--- config.mk ---
export PLATFORM = ihp-sg13g2
export DESIGN_NAME = sram_bist_monitor
export DESIGN_NICKNAME = d
export VERILOG_FILES = /design/src/rtl/sram_bist_monitor.sv
export SDC_FILE = /design/constraint.sdc
export NUM_CORES = 1
export LEC_CHECK = 0
export BUFFER_PORTS_ARGS = -buffer_cell sg13g2_buf_1
export CAP_MARGIN = 30
export CORE_ASPECT_RATIO = 1.5
export CORE_MARGIN = 25
export CORE_UTILIZATION = 59
export DETAILED_ROUTE_END_ITERATION = 8
export PLACE_DENSITY = 0.87
export SYNTH_ARGS = -nofsm -noshare
export SYNTH_HDL_FRONTEND = slang
export SYNTH_SLANG_ARGS = --single-unit
--- constraint.sdc ---
create_clock -name Clock -period 2 [get_ports Clock]
set_input_delay 0.1 -clock Clock [delete_from_list [all_inputs] [get_ports Clock]]
set_output_delay 0.1 -clock Clock [all_outputs]
set_load 0.005 [all_outputs]
--- src/rtl/sram_bist_monitor.sv ---
// Passive SRAM BIST result logger: re-times observed reads through the two-cycle
// SRAM latency, checks them against the address pattern and keeps mismatch statistics.
module sram_bist_monitor #(
  parameter int ADDR_W = 18,
  parameter int DATA_W = 16,
  parameter int CNT_W  = 16
) (
  input  logic              Clock,
  input  logic              Resetn,
  input  logic              BIST_start,
  input  logic              BIST_finish,
  input  logic [ADDR_W-1:0] SRAM_address,
  input  logic              SRAM_we_n,
  input  logic [DATA_W-1:0] SRAM_read_data,
  output logic              MON_busy,
  output logic              MON_done,
  output logic              MON_fail,
  output logic [CNT_W-1:0]  MON_mismatch_count,
  output logic [19:0]       MON_read_count,
  output logic [ADDR_W-1:0] MON_first_addr,
  output logic [DATA_W-1:0] MON_first_data,
  output logic [ADDR_W-1:0] MON_last_addr
);

  // state   | meaning
  // M_IDLE  | not checking; results of the last complete run held
  // M_ARMED | engine running; every non-finish read cycle enters the pipeline
  // M_DRAIN | finish seen; waiting for in-flight reads to be compared
  typedef enum logic [1:0] {M_IDLE, M_ARMED, M_DRAIN} state_t;

  state_t            state;
  logic              start_buf;
  logic              arm;
  logic              issue;
  logic [1:0]        armed_cnt;
  logic              v1;
  logic              v2;
  logic [ADDR_W-1:0] a1;
  logic [ADDR_W-1:0] a2;
  logic              mismatch;
  logic              drain_done;

  assign arm        = BIST_start & ~start_buf;
  assign issue      = (state == M_ARMED) & SRAM_we_n & ~BIST_finish;
  assign mismatch   = v2 & (SRAM_read_data != a2[DATA_W-1:0]);
  assign drain_done = (state == M_DRAIN) & ~v1 & ~v2;

  always_ff @(posedge Clock or negedge Resetn) begin
    if (!Resetn) begin
      start_buf <= 1'b0;
      state     <= M_IDLE;
      armed_cnt <= 2'd0;
      MON_busy  <= 1'b0;
      MON_done  <= 1'b0;
    end else begin
      start_buf <= BIST_start;
      if (arm) begin
        state     <= M_ARMED;
        armed_cnt <= 2'd0;
        MON_busy  <= 1'b1;
        MON_done  <= 1'b0;
      end else begin
        case (state)
          M_ARMED: begin
            if (armed_cnt != 2'd2)
              armed_cnt <= armed_cnt + 2'd1;
            // finish is still high from the previous run for the first armed cycles
            if (BIST_finish && armed_cnt == 2'd2)
              state <= M_DRAIN;
          end
          M_DRAIN: begin
            if (drain_done) begin
              state    <= M_IDLE;
              MON_busy <= 1'b0;
              MON_done <= 1'b1;
            end
          end
          default: state <= M_IDLE;
        endcase
      end
    end
  end

  always_ff @(posedge Clock or negedge Resetn) begin
    if (!Resetn) begin
      v1 <= 1'b0;
      v2 <= 1'b0;
      a1 <= '0;
      a2 <= '0;
    end else if (arm) begin
      v1 <= 1'b0;
      v2 <= 1'b0;
      a1 <= '0;
      a2 <= '0;
    end else begin
      v1 <= issue;
      a1 <= SRAM_address;
      v2 <= v1;
      a2 <= a1;
    end
  end

  always_ff @(posedge Clock or negedge Resetn) begin
    if (!Resetn) begin
      MON_fail           <= 1'b0;
      MON_mismatch_count <= '0;
      MON_read_count     <= '0;
      MON_first_addr     <= '0;
      MON_first_data     <= '0;
      MON_last_addr      <= '0;
    end else if (arm) begin
      MON_fail           <= 1'b0;
      MON_mismatch_count <= '0;
      MON_read_count     <= '0;
      MON_first_addr     <= '0;
      MON_first_data     <= '0;
      MON_last_addr      <= '0;
    end else if (v2) begin
      if (MON_read_count != 20'hFFFFF)
        MON_read_count <= MON_read_count + 20'd1;
      if (mismatch) begin
        if (MON_mismatch_count != {CNT_W{1'b1}})
          MON_mismatch_count <= MON_mismatch_count + {{(CNT_W-1){1'b0}}, 1'b1};
        MON_last_addr <= a2;
        if (!MON_fail) begin
          MON_fail       <= 1'b1;
          MON_first_addr <= a2;
          MON_first_data <= SRAM_read_data;
        end
      end
    end
  end

endmodule

After elaboration in Yosys (flattened, before gate mapping)
Index checks and enable logic that the tools add are counted.

Bits in registers: 134. Latch bits: 0. Memory bits (writable): 0. Memory bits (read-only): 0. Input bits: 39. Output and inout port bits: 91. Word-level logic and storage cells: 92. Memories kept: 0.

$add $sub $neg: 3. $mul: 0. Divide/modulo/power cells: 0. Order comparisons: 0. Eq/ne operators: 10. Shift-type cells: 0. Muxes and demuxes: 38. Bitwise logic cells: 10. Reduce and logical (&&, ||, !) cells: 16.

Operator list (number): 18-bit 2-to-1 mux (9); 16-bit 2-to-1 mux (8); 20-bit 2-to-1 mux (3); 20-bit by 1-bit adder with 20-bit output, second input constant (1); 20-bit inequality test, second input constant (1); 16-bit by 1-bit adder with 16-bit output, second input constant (1); 16-bit inequality test (1); 16-bit inequality test, second input constant (1); 2-bit nonzero test (8); 2-bit 2-to-1 mux (6); 1-bit 2-to-1 mux (11); 2-bit AND reduction (5); 1-bit bitwise AND (6); 3-bit AND reduction (2); 2-bit equality test, second input constant (2); 1-bit inverter (4); 2-bit case mux with 2 select lines (1); 3-bit by 2-bit inequality test with 1-bit output, second input constant (1); 3-bit inequality test, second input constant (1); 2-bit by 1-bit adder with 2-bit output, second input constant (1); 2-bit by 1-bit equality test with 1-bit output, second input constant (1); 2-bit by 1-bit inequality test with 1-bit output, second input constant (1); 2-bit inequality test, second input constant (1); 1-bit logical AND (1).

Longest topological paths before layout
Gate-level depths: netlist of the first run.

Word-level depth: 6. Mapped depth: 8. Mapped depth without buffers: 5.

Least setup slack after synthesis of the first run
OpenSTA, ideal clock, no wires.

Kind: register to register. Start: register MON_read_count[0]. End: register MON_read_count[19]. Library setup time: 0.126 ns. Arrival: 1.067 ns. Data required time: 1.874 ns. Path slack: 0.807 ns. Stages on the path, launching flop included: 7. Path buffers: 1. Clock period less this slack: 1.193 ns. Cell sequence: dfrbpq_1 > nand4_1 > buf_4 > nor4_2 > and4_1 > nand3_1 > a21oi_1.

Word-level cells in the longest chain between the ends: 4. Elaborated cells on any way between the ends: 7. Classes of those cells: 1 x add/sub; 1 x eq/ne; 3 x mux; 2 x reduce/logical.

Ends and longest elaborated chain: start: declaration (line 19) `output logic [19:0] MON_read_count,`; start signal: assignment (line 120) `MON_read_count <= MON_read_count + 20'd1;`; 20-bit by 1-bit adder with 20-bit output (line 120); 20-bit 2-to-1 mux (line 119) `if (MON_read_count != 20'hFFFFF)`; 20-bit 2-to-1 mux (line 118) `end else if (v2) begin`; 20-bit 2-to-1 mux (line 111) `end else if (arm) begin`.

Several ways; a longest one is shown, not always the timed one. The select of a mux whose other input is x is not followed. A chain may end at the register's enable or synchronous reset.

Worst setup path after layout of the first run
Start: register a2[0]. End: register MON_mismatch_count[10].

Word-level cells in the longest chain between the ends: 4.

Ends and longest elaborated chain: start: declaration (line 39) `logic [ADDR_W-1:0] a2;`; start signal: assignment (line 89) `a2 <= '0;`; start signal: assignment (line 94) `a2 <= '0;`; start signal: assignment (line 99) `a2 <= a1;`; 16-bit inequality test (line 45) `assign mismatch = v2 & (SRAM_read_data != a2[DATA_W-1:0]);`; 1-bit bitwise AND (line 45); 2-bit nonzero test (no line); 3-bit AND reduction (no line); end signal: assignment (line 123) `MON_mismatch_count <= MON_mismatch_count + {{(CNT_W-1){1'b0}}, 1'b1};`; end: declaration (line 18) `output logic [CNT_W-1:0] MON_mismatch_count,`.

No other way between the ends.

==> results of run 1 <==
worst register-to-register path, stage delays in order, from the launching register on:
cell,delay [ns]
dfrbpq_1,0.19
xnor2_1,0.11
nand4_1,0.25
nor4_2,0.21
buf_1,0.21
buf_1,0.18
buf_1,0.19
nor4_1,0.10
mux2_1,0.14
area by class of cell:
cell class	count	area share, %
sequential	134	45.9
multi-input combinational	378	29.4
timing repair buffer	222	13.3
clock buffer	49	10.5
inverter	18	0.685
clock inverter	6	0.228
where the power goes:
| group | internal, W | total (W) | switching [W] |
|---|---|---|---|
| Sequential | 0.00394 | 0.00403 | 0.0000890 |
| Clock | 0.00237 | 0.00331 | 0.000938 |
| Combinational | 0.000340 | 0.000627 | 0.000286 |
repair_timing:
action / CTS / global route
setup buffers: 0 / 0
endpoints found under the hold margin: 22 / 0
hold buffers: 21 / 0
flip-flops by register name (all words and copies together) (netlist names):
name and count:
v1 1, a2 18, MON_last_addr 18, MON_mismatch_count 16, state 2, start_buf 1, MON_fail 1, MON_busy 1
MON_first_addr 18, a1 18, MON_read_count 20, v2 1, MON_first_data 16, armed_cnt 2, MON_done 1
per-layer routing:
metal   wire length [um]  up-vias  track usage (%)
Metal1                 -     2477                -
Metal2             12500     2237             23.7
Metal3              9030      158             12.2
Metal4              1040        2            0.444
Metal5                11        -                0
logic make-up (layout without fill, tap and decap cells):
logic type             after synthesis  in the layout
multiplexers                        64             64
XOR/XNOR                            27             27
flip-flops                         134            134
buffers and inverters               52            295
AO/OA/AOI/OAI                       31             31
AND/OR/NAND/NOR                    256            256
worst paths after layout:
kind,depth (start not counted),endpoint,from,slack [ns]
worst max-delay path,8,MON_mismatch_count[10],a2[0],0.28
worst min-delay path,3,MON_first_data[12],SRAM_read_data[12],0.02
worst max register to register,8,MON_mismatch_count[10],a2[0],0.28
worst min register to register,1,a2[9],a1[9],0.26
max in group asynchronous,3,MON_first_data[7],Resetn,1.40
min in group asynchronous,2,MON_mismatch_count[13],Resetn,0.15
metrics by stage:
| step | worst slack, ns | power, W |
|---|---|---|
| 3_5_place_dp | 0.358 | 0.00465 |
| 3_3_place_gp | 0.414 | 0.00462 |
| 4_1_cts | 0.284 | 0.00800 |
| 2_1_floorplan | 0.807 | 0.00438 |
| 5_1_grt | 0.178 | 0.00821 |
| 6_report | 0.284 | 0.00797 |
placed cells by master, fill, tap and decap left out, drive strengths merged, types with 5 or more instances in the layout:
| cell | n |
|---|---|
| a21oi | 15 |
| and4 | 6 |
| buf | 250 |
| dfrbpq | 134 |
| dlygate4sd3 | 21 |
| inv | 24 |
| mux2 | 64 |
| nand2 | 13 |
| nand3 | 16 |
| nand4 | 12 |
| nor2 | 36 |
| nor2b | 132 |
| nor3 | 17 |
| nor4 | 6 |
| o21ai | 12 |
| or3 | 5 |
| xnor2 | 18 |
| xor2 | 9 |
==> impl_metrics.yaml, run 1 <==
cts:
  clockRootBuffer: "buf_8"
  clk_path_buf_depth: 3
  cts_sinks: 134
  cts_tree: "built"
  h-tree-depth: 5
  clkLatencyLatePin_ns: 0.36
  ctsResizeCount: 0
  path_clk_slew_ns: 0.02
  numCtsBuffers: 49
yosys:
  ys_seq_area_share_pct: 58.8
  synth_commonest_cells: "134 x dfrbpq_1, 132 x nor2b_1, 64 x mux2_1, 36 x nor2_1, 23 x buf_1"
  synth.top_cell.area_share_pct: 58.8
  syn-mean-instance-area_um2: 19.8
  synth_compound_area_share_pct: 2.68
  synth_cell_types: 26
  yosys.area.top_type: "dfrbpq_1"
  synthMuxAreaShare_pct: 10.4
  yosys_warnings: 1
  synth.most_common_cell: "dfrbpq_1"
  synth_ff_type: "dfrbpq_1"
  netlist_top_cells_area: "dfrbpq_1 59%, nor2b_1 11%, mux2_1 10%"
  synth_comb_area_leader: "simple AND/OR/NAND/NOR gates"
  synth-simple-area-share_pct: 21.1
  synthesis.area_um2: 11200
  synth_seq_cells: 134
  synth_fp_nets: 603
  synthCells: 564
  synthXorXnorAreaFrac_pct: 3.51
route:
  first_pass_iters: 5
  drc: 0
  routed_via_density: 6.04
  ant_nets: 0
  dr_total_vias: 4874
  drt_iter0_markers: 300
  wl_per_cell_um: 28.0
  routed_wl_um: 22600
worst_setup_path:
  cp_cell_sequence: "xnor2_1 -> nand4_1 -> nor4_2 -> buf_1 -> buf_1 -> buf_1 -> nor4_1 -> mux2_1"
  start_kind: "flop"
  worstSetupPathType: "flop to flop"
  cp_max_fo: 8
  crit_top_cell: "buf_1"
  cp.arrival_ns: 1.96
  cp_slowest_cell: "nand4_1"
  critPathCaptureType: "flop"
  critical-path-max-stage-delay_ns: 0.25
  cpLargestDelayFamily: "buffers and inverters"
  crit_required_ns: 2.24
  path_buf_inv: 3
global_route:
  grt_usage_pct: 8.75
  grt_overflow: 0
  antenna_found_initial: 0
  grt_pass1_wl_um: 35100
  grt_pass1_vias: 5021
  grt_max_degree: 17
floorplanning:
  tap_cells: 0
  core_um2: 18600
  rows: 44
  fp.dieW_um: 162
  start_util_pct: 60.0
  die_h_um: 218
  die-area_um2: 35400
  ios: 130
sta:
  fmaxAchievable_mhz: 583
  setup_viol: 0
  fin_crit_sh_pct: 85.8
  slew_viol_final: 0
  tightest_slew_ns: 0.382
  tns_ns: 0
  hold_viol: 0
  relSlewSlack_pct: 84.8
  drv_fanout: 1
  hold-worst-slack_ns: 0.0221
  rsz0062_at_grt: "false"
  skew_ns: 0.00552
  period_minus_slack_ns: 1.72
cells_and_area:
  syn2layout_area_growth_pct: 28.2
  fin_nets: 842
  multi_input_area_um2: 4210
  stdcell_area_um2: 14300
  fin_cells: 807
  seq_area_um2: 6560
  final_util_pct: 76.9
  nFillCells: 699
  drive_gt1_share_pct: 8.05
  num_antenna_cells: 0
placement:
  hpwl_um: 16900
  place_area_um2: 12400
  port_buffers: 129
  place.gp.congestion: 0.566
  dp_cells: 731
power_and_ir_drop:
  power.density_nw_per_um2: 557
  p_leak_nw: 394
  irDropWorstVdd_mv: 8.86
run_status:
  outcome: "finished, violations left"
  violations: "max-fanout violations"
job:
  maxCapViolations: 0
hold_path:
  min_path_type: "input pin to flop"
(Power assumes the default switching activity.)
==> run 2: changes to the inputs <==
CORE_UTILIZATION = 61   (was 59)
CTS_BUF_LIST = sg13g2_buf_4   (was default)
PLACE_DENSITY = 0.89   (was 0.87)
==> impl_metrics.yaml, run 2 (same netlist as run 1, synthesis figures left out) <==
floorplanning:
  ios: 130
  tap_cells: 0
  start_util_pct: 62.4
  core_um2: 17900
  fp.dieW_um: 160
  die_h_um: 216
  rows: 43
  die-area_um2: 34600
cts:
  cts_tree: "built"
  clkLatencyLatePin_ns: 0.39
  h-tree-depth: 5
  path_clk_slew_ns: 0.04
  postCtsSetupBuffers: 0
  clk_path_buf_depth: 3
  clockRootBuffer: "buf_4"
  numCtsBuffers: 49
  cts_sinks: 134
sta:
  setup_viol: 0
  slew_viol_final: 0
  hold_viol: 0
  drv_fanout: 1
  fin_crit_sh_pct: 82.3
  fmaxAchievable_mhz: 608
  skew_ns: 0.0149
  tightest_slew_ns: 0.589
  relSlewSlack_pct: 76.5
  rsz0062_at_grt: "false"
  period_minus_slack_ns: 1.65
  tns_ns: 0
power_and_ir_drop:
  p_leak_nw: 359
  irDropWorstVdd_mv: 3.92
  power.density_nw_per_um2: 458
  power_w: 0.00628
cells_and_area:
  final_util_pct: 76.7
  seq_area_um2: 6560
  nFillCells: 692
  multi_input_area_um2: 4210
  largest_reg_flops: 20
  final_common_cell: "buf_1"
  drive_gt1_share_pct: 7.85
  mostFrequentLayoutCells: "184 x buf_1, 134 x dfrbpq_1, 132 x nor2b_1"
  fin_nets: 850
  top_register: "MON_read_count"
  num_antenna_cells: 0
  syn2layout_area_growth_pct: 22.9
hold_path:
  min_path_type: "input pin to flop"
  hold_start: "SRAM_read_data[8]"
job:
  maxCapViolations: 0
worst_setup_path:
  critPathCaptureType: "flop"
  worstSetupPathType: "input pin to flop"
  startpoint: "BIST_start"
  cp_cell_sequence: "dlygate4sd3_1 -> buf_1 -> nor2b_1 -> buf_1 -> buf_1 -> nor4_1 -> dlygate4sd3_1"
  crit_required_ns: 2.27
  start_kind: "input pin"
  critical-path-max-stage-delay_ns: 0.51
  cp_max_fo: 7
  timing.rr.start: "a2[10]"
  cp.arrival_ns: 1.92
  crit_top_cell: "buf_1"
  cp_slowest_cell: "nor2b_1"
route:
  drc: 0
  drt_iter0_markers: 302
  first_pass_iters: 4
  wl_per_cell_um: 28.8
  dr_total_vias: 4942
  routed_via_density: 6.06
  routed_wl_um: 23500
  ant_nets: 0
placement:
  place.gp.congestion: 0.566
  port_buffers: 129
  hpwl_um: 17400
global_route:
  grt_overflow: 0
  grt_pass1_wl_um: 34700
  grt_max_degree: 17
  grt_pass1_vias: 4987
  antenna_found_initial: 0
  grt_usage_pct: 8.88
run_status:
  violations: "max-fanout violations"
  outcome: "finished, violations left"
## run 2: cell count changes in the layout (fill, tap and decap cells not counted)
cell and change:
buf_4 +47, buf_16 -16, buf_8 -30, buf_2 -2, dlygate4sd3_1 +12, buf_1 -3
## run 2: final timing paths
kind / to / slack, ns / cells after the start
max: v1 / 0.35 / 7
min: MON_first_data[8] / 0.03 / 3
max reg2reg: MON_first_data[12] / 0.36 / 7
min reg2reg: a2[14] / 0.25 / 1
max in group asynchronous: MON_last_addr[8] / 1.29 / 4
min in group asynchronous: MON_fail / 0.06 / 1
## run 2: area by class of cell
class	instances	share of cell area, %
Sequential cell	134	47.9
Multi-Input combinational cell	378	30.7
Timing Repair Buffer	230	15.3
Clock buffer	49	5.19
Inverter	18	0.715
Clock inverter	6	0.238
## run 2: repair_timing
| item | in CTS | in global routing |
|---|---|---|
| hold endpoints to repair | 28 | 8 |
| hold buffers | 25 | 8 |
| gates resized for setup | 0 | 0 |
## run 2: where the power goes
| part | total (W) | internal [W] | switching [W] |
|---|---|---|---|
| sequential | 0.00402 | 0.00393 | 0.0000905 |
| clock | 0.00161 | 0.000901 | 0.000706 |
| combinational | 0.000650 | 0.000355 | 0.000295 |
| total | 0.00628 | 0.00518 | 0.00109 |
## run 2: metal layers
layer   vias to the layer above  GRT usage, %  routed length, um
Metal3                      146          12.7               9580
Metal2                     2301          24.0              13000
Metal5                        -             0                  0
Metal1                     2495             -                  -
Metal4                        0         0.239                914
## run 2: stage by stage
step | hold WS [ns] | std cells | setup slack (ns) | instance area [um^2]
3_5_place_dp | 0.246 | 727 | 0.436 | 12400
6_report | 0.0255 | 815 | 0.354 | 13700
4_1_cts | 0.00188 | 807 | 0.356 | 13600
5_1_grt | 0.0113 | 815 | 0.238 | 13700
3_3_place_gp | 0.245 | 727 | 0.505 | 12400
2_1_floorplan | 0.132 | 564 | 0.807 | 11200
## run 2: critical path: cells and delay by family
family | cells | cell delay (ns)
simple gates | 2 | 0.58
buf+inv | 5 | 1.23
==> run 3: changes to the inputs <==
CORE_UTILIZATION = 56   (was 61)
PLACE_DENSITY = 0.83   (was 0.89)
clock period = 1.66 ns   (was 2 ns; I/O delays follow)
==> impl_metrics.yaml, run 3 (same netlist as run 1, synthesis figures left out) <==
floorplanning:
  tap_cells: 0
  fp.dieW_um: 165
  core_um2: 19500
  ios: 130
  rows: 45
  die-area_um2: 36800
  start_util_pct: 57.2
  die_h_um: 223
cells_and_area:
  mostFrequentLayoutCells: "186 x buf_1, 134 x dfrbpq_1, 132 x nor2b_1"
  top_register: "MON_read_count"
  drive_gt1_share_pct: 7.80
  num_antenna_cells: 0
  largest_reg_flops: 20
  fin_cells: 820
  syn2layout_area_growth_pct: 23.0
  final_common_cell: "buf_1"
  final_util_pct: 70.3
  fin_nets: 855
run_status:
  violations: "max-fanout violations"
  outcome: "finished, violations left"
route:
  routed_wl_um: 22500
  ant_nets: 0
  dr_total_vias: 4820
  first_pass_iters: 4
  drc: 0
  drt_iter0_markers: 283
  wl_per_cell_um: 27.5
  routed_via_density: 5.88
worst_setup_path:
  critical-path-max-stage-delay_ns: 0.22
  startpoint: "a2[2]"
  timing.rr.start: "a2[2]"
  cpLargestDelayFamily: "simple AND/OR/NAND/NOR gates"
  cp.arrival_ns: 1.68
  worstSetupPathType: "flop to flop"
  cp_max_fo: 8
  critPathCaptureType: "flop"
  path_buf_inv: 2
  start_kind: "flop"
  cp_slowest_cell: "nor4_2"
  cp_cell_sequence: "xnor2_1 -> nand4_1 -> nor4_2 -> nor3_1 -> buf_2 -> buf_1 -> mux2_1"
  crit_required_ns: 1.92
sta:
  hold_viol: 0
  hold-worst-slack_ns: 0.0433
  skew_ns: 0.0120
  drv_fanout: 1
  fin_crit_sh_pct: 86.0
  tightest_slew_ns: 0.324
  setup_viol: 0
  tns_ns: 0
  rsz0062_at_grt: "false"
  slew_viol_final: 0
  relSlewSlack_pct: 87.1
  period_minus_slack_ns: 1.43
  fmaxAchievable_mhz: 700
global_route:
  grt_usage_pct: 8.39
  grt_max_degree: 17
  grt_overflow: 0
  grt_pass1_vias: 5069
  grt_pass1_wl_um: 34900
  antenna_found_initial: 0
power_and_ir_drop:
  pwr-share-clk_pct: 25.3
  p_leak_nw: 453
  p_int_w: 0.00625
  combPwrFrac_pct: 10.3
  power.density_nw_per_um2: 548
  sw_frac_of_total_pct: 16.9
  irDropWorstVdd_mv: 6.22
  power_w: 0.00752
  p_sw_w: 0.00127
  seqPwrFrac_pct: 64.4
cts:
  cts_sinks: 134
  clkLatencyLatePin_ns: 0.38
  numCtsBuffers: 49
  h-tree-depth: 5
  postCtsSetupBuffers: 0
  clk_path_buf_depth: 3
  clockRootBuffer: "buf_4"
  ctsResizeCount: 0
  hold_buffers: 35
  path_clk_slew_ns: 0.04
  cts_tree: "built"
placement:
  hpwl_um: 17200
  place.gp.congestion: 0.543
  dp_cells: 729
  port_buffers: 129
hold_path:
  min_path_type: "input pin to asynchronous set/reset pin"
job:
  maxCapViolations: 0
run 3: cell count changes in the layout (fill, tap and decap cells not counted), sizes merged:
cell	before	now
dlygate4sd3	33	36
buf	246	248
run 3: final cells by class:
| class | count | area (um^2) |
|---|---|---|
| Sequential cell | 134 | 6560 |
| Fill cell | 864 | 5790 |
| Multi-Input combinational cell | 378 | 4210 |
| Timing Repair Buffer | 235 | 2110 |
| Clock buffer | 49 | 711 |
| Inverter | 18 | 98.0 |
| Clock inverter | 6 | 32.7 |
run 3: power by group through the flow:
stage / logic, W / registers [W] / clock network, W
floorplan: 0.000417 / 0.00486 / 0
global placement: 0.000697 / 0.00487 / 0
detailed placement: 0.000726 / 0.00488 / 0
CTS: 0.000781 / 0.00484 / 0.00192
global route: 0.000851 / 0.00486 / 0.00208
finish: 0.000773 / 0.00484 / 0.00190
run 3: routing by layer:
metal,vias up,GRT usage [%],wire (um)
Metal1,2493,-,-
Metal2,2213,22.1,12400
Metal3,112,12.3,9570
Metal4,2,0.259,483
Metal5,-,0,28
run 3: through the flow:
stage | instance area, um^2 | setup slack, ns
6_report | 13700 | 0.232
3_5_place_dp | 12400 | 0.235
5_1_grt | 13700 | 0.101
2_1_floorplan | 11200 | 0.467
4_1_cts | 13700 | 0.217
3_3_place_gp | 12400 | 0.261
run 3: worst paths after layout:
path	slack [ns]	end	depth (start not counted)
worst max-delay path	0.23	MON_first_addr[13]	7
worst min-delay path	0.04	MON_read_count[9]	1
worst max register to register	0.23	MON_first_addr[13]	7
worst min register to register	0.26	a2[12]	1
max in group asynchronous	1.06	a1[16]	4
min in group Clock	0.06	MON_first_data[7]	3
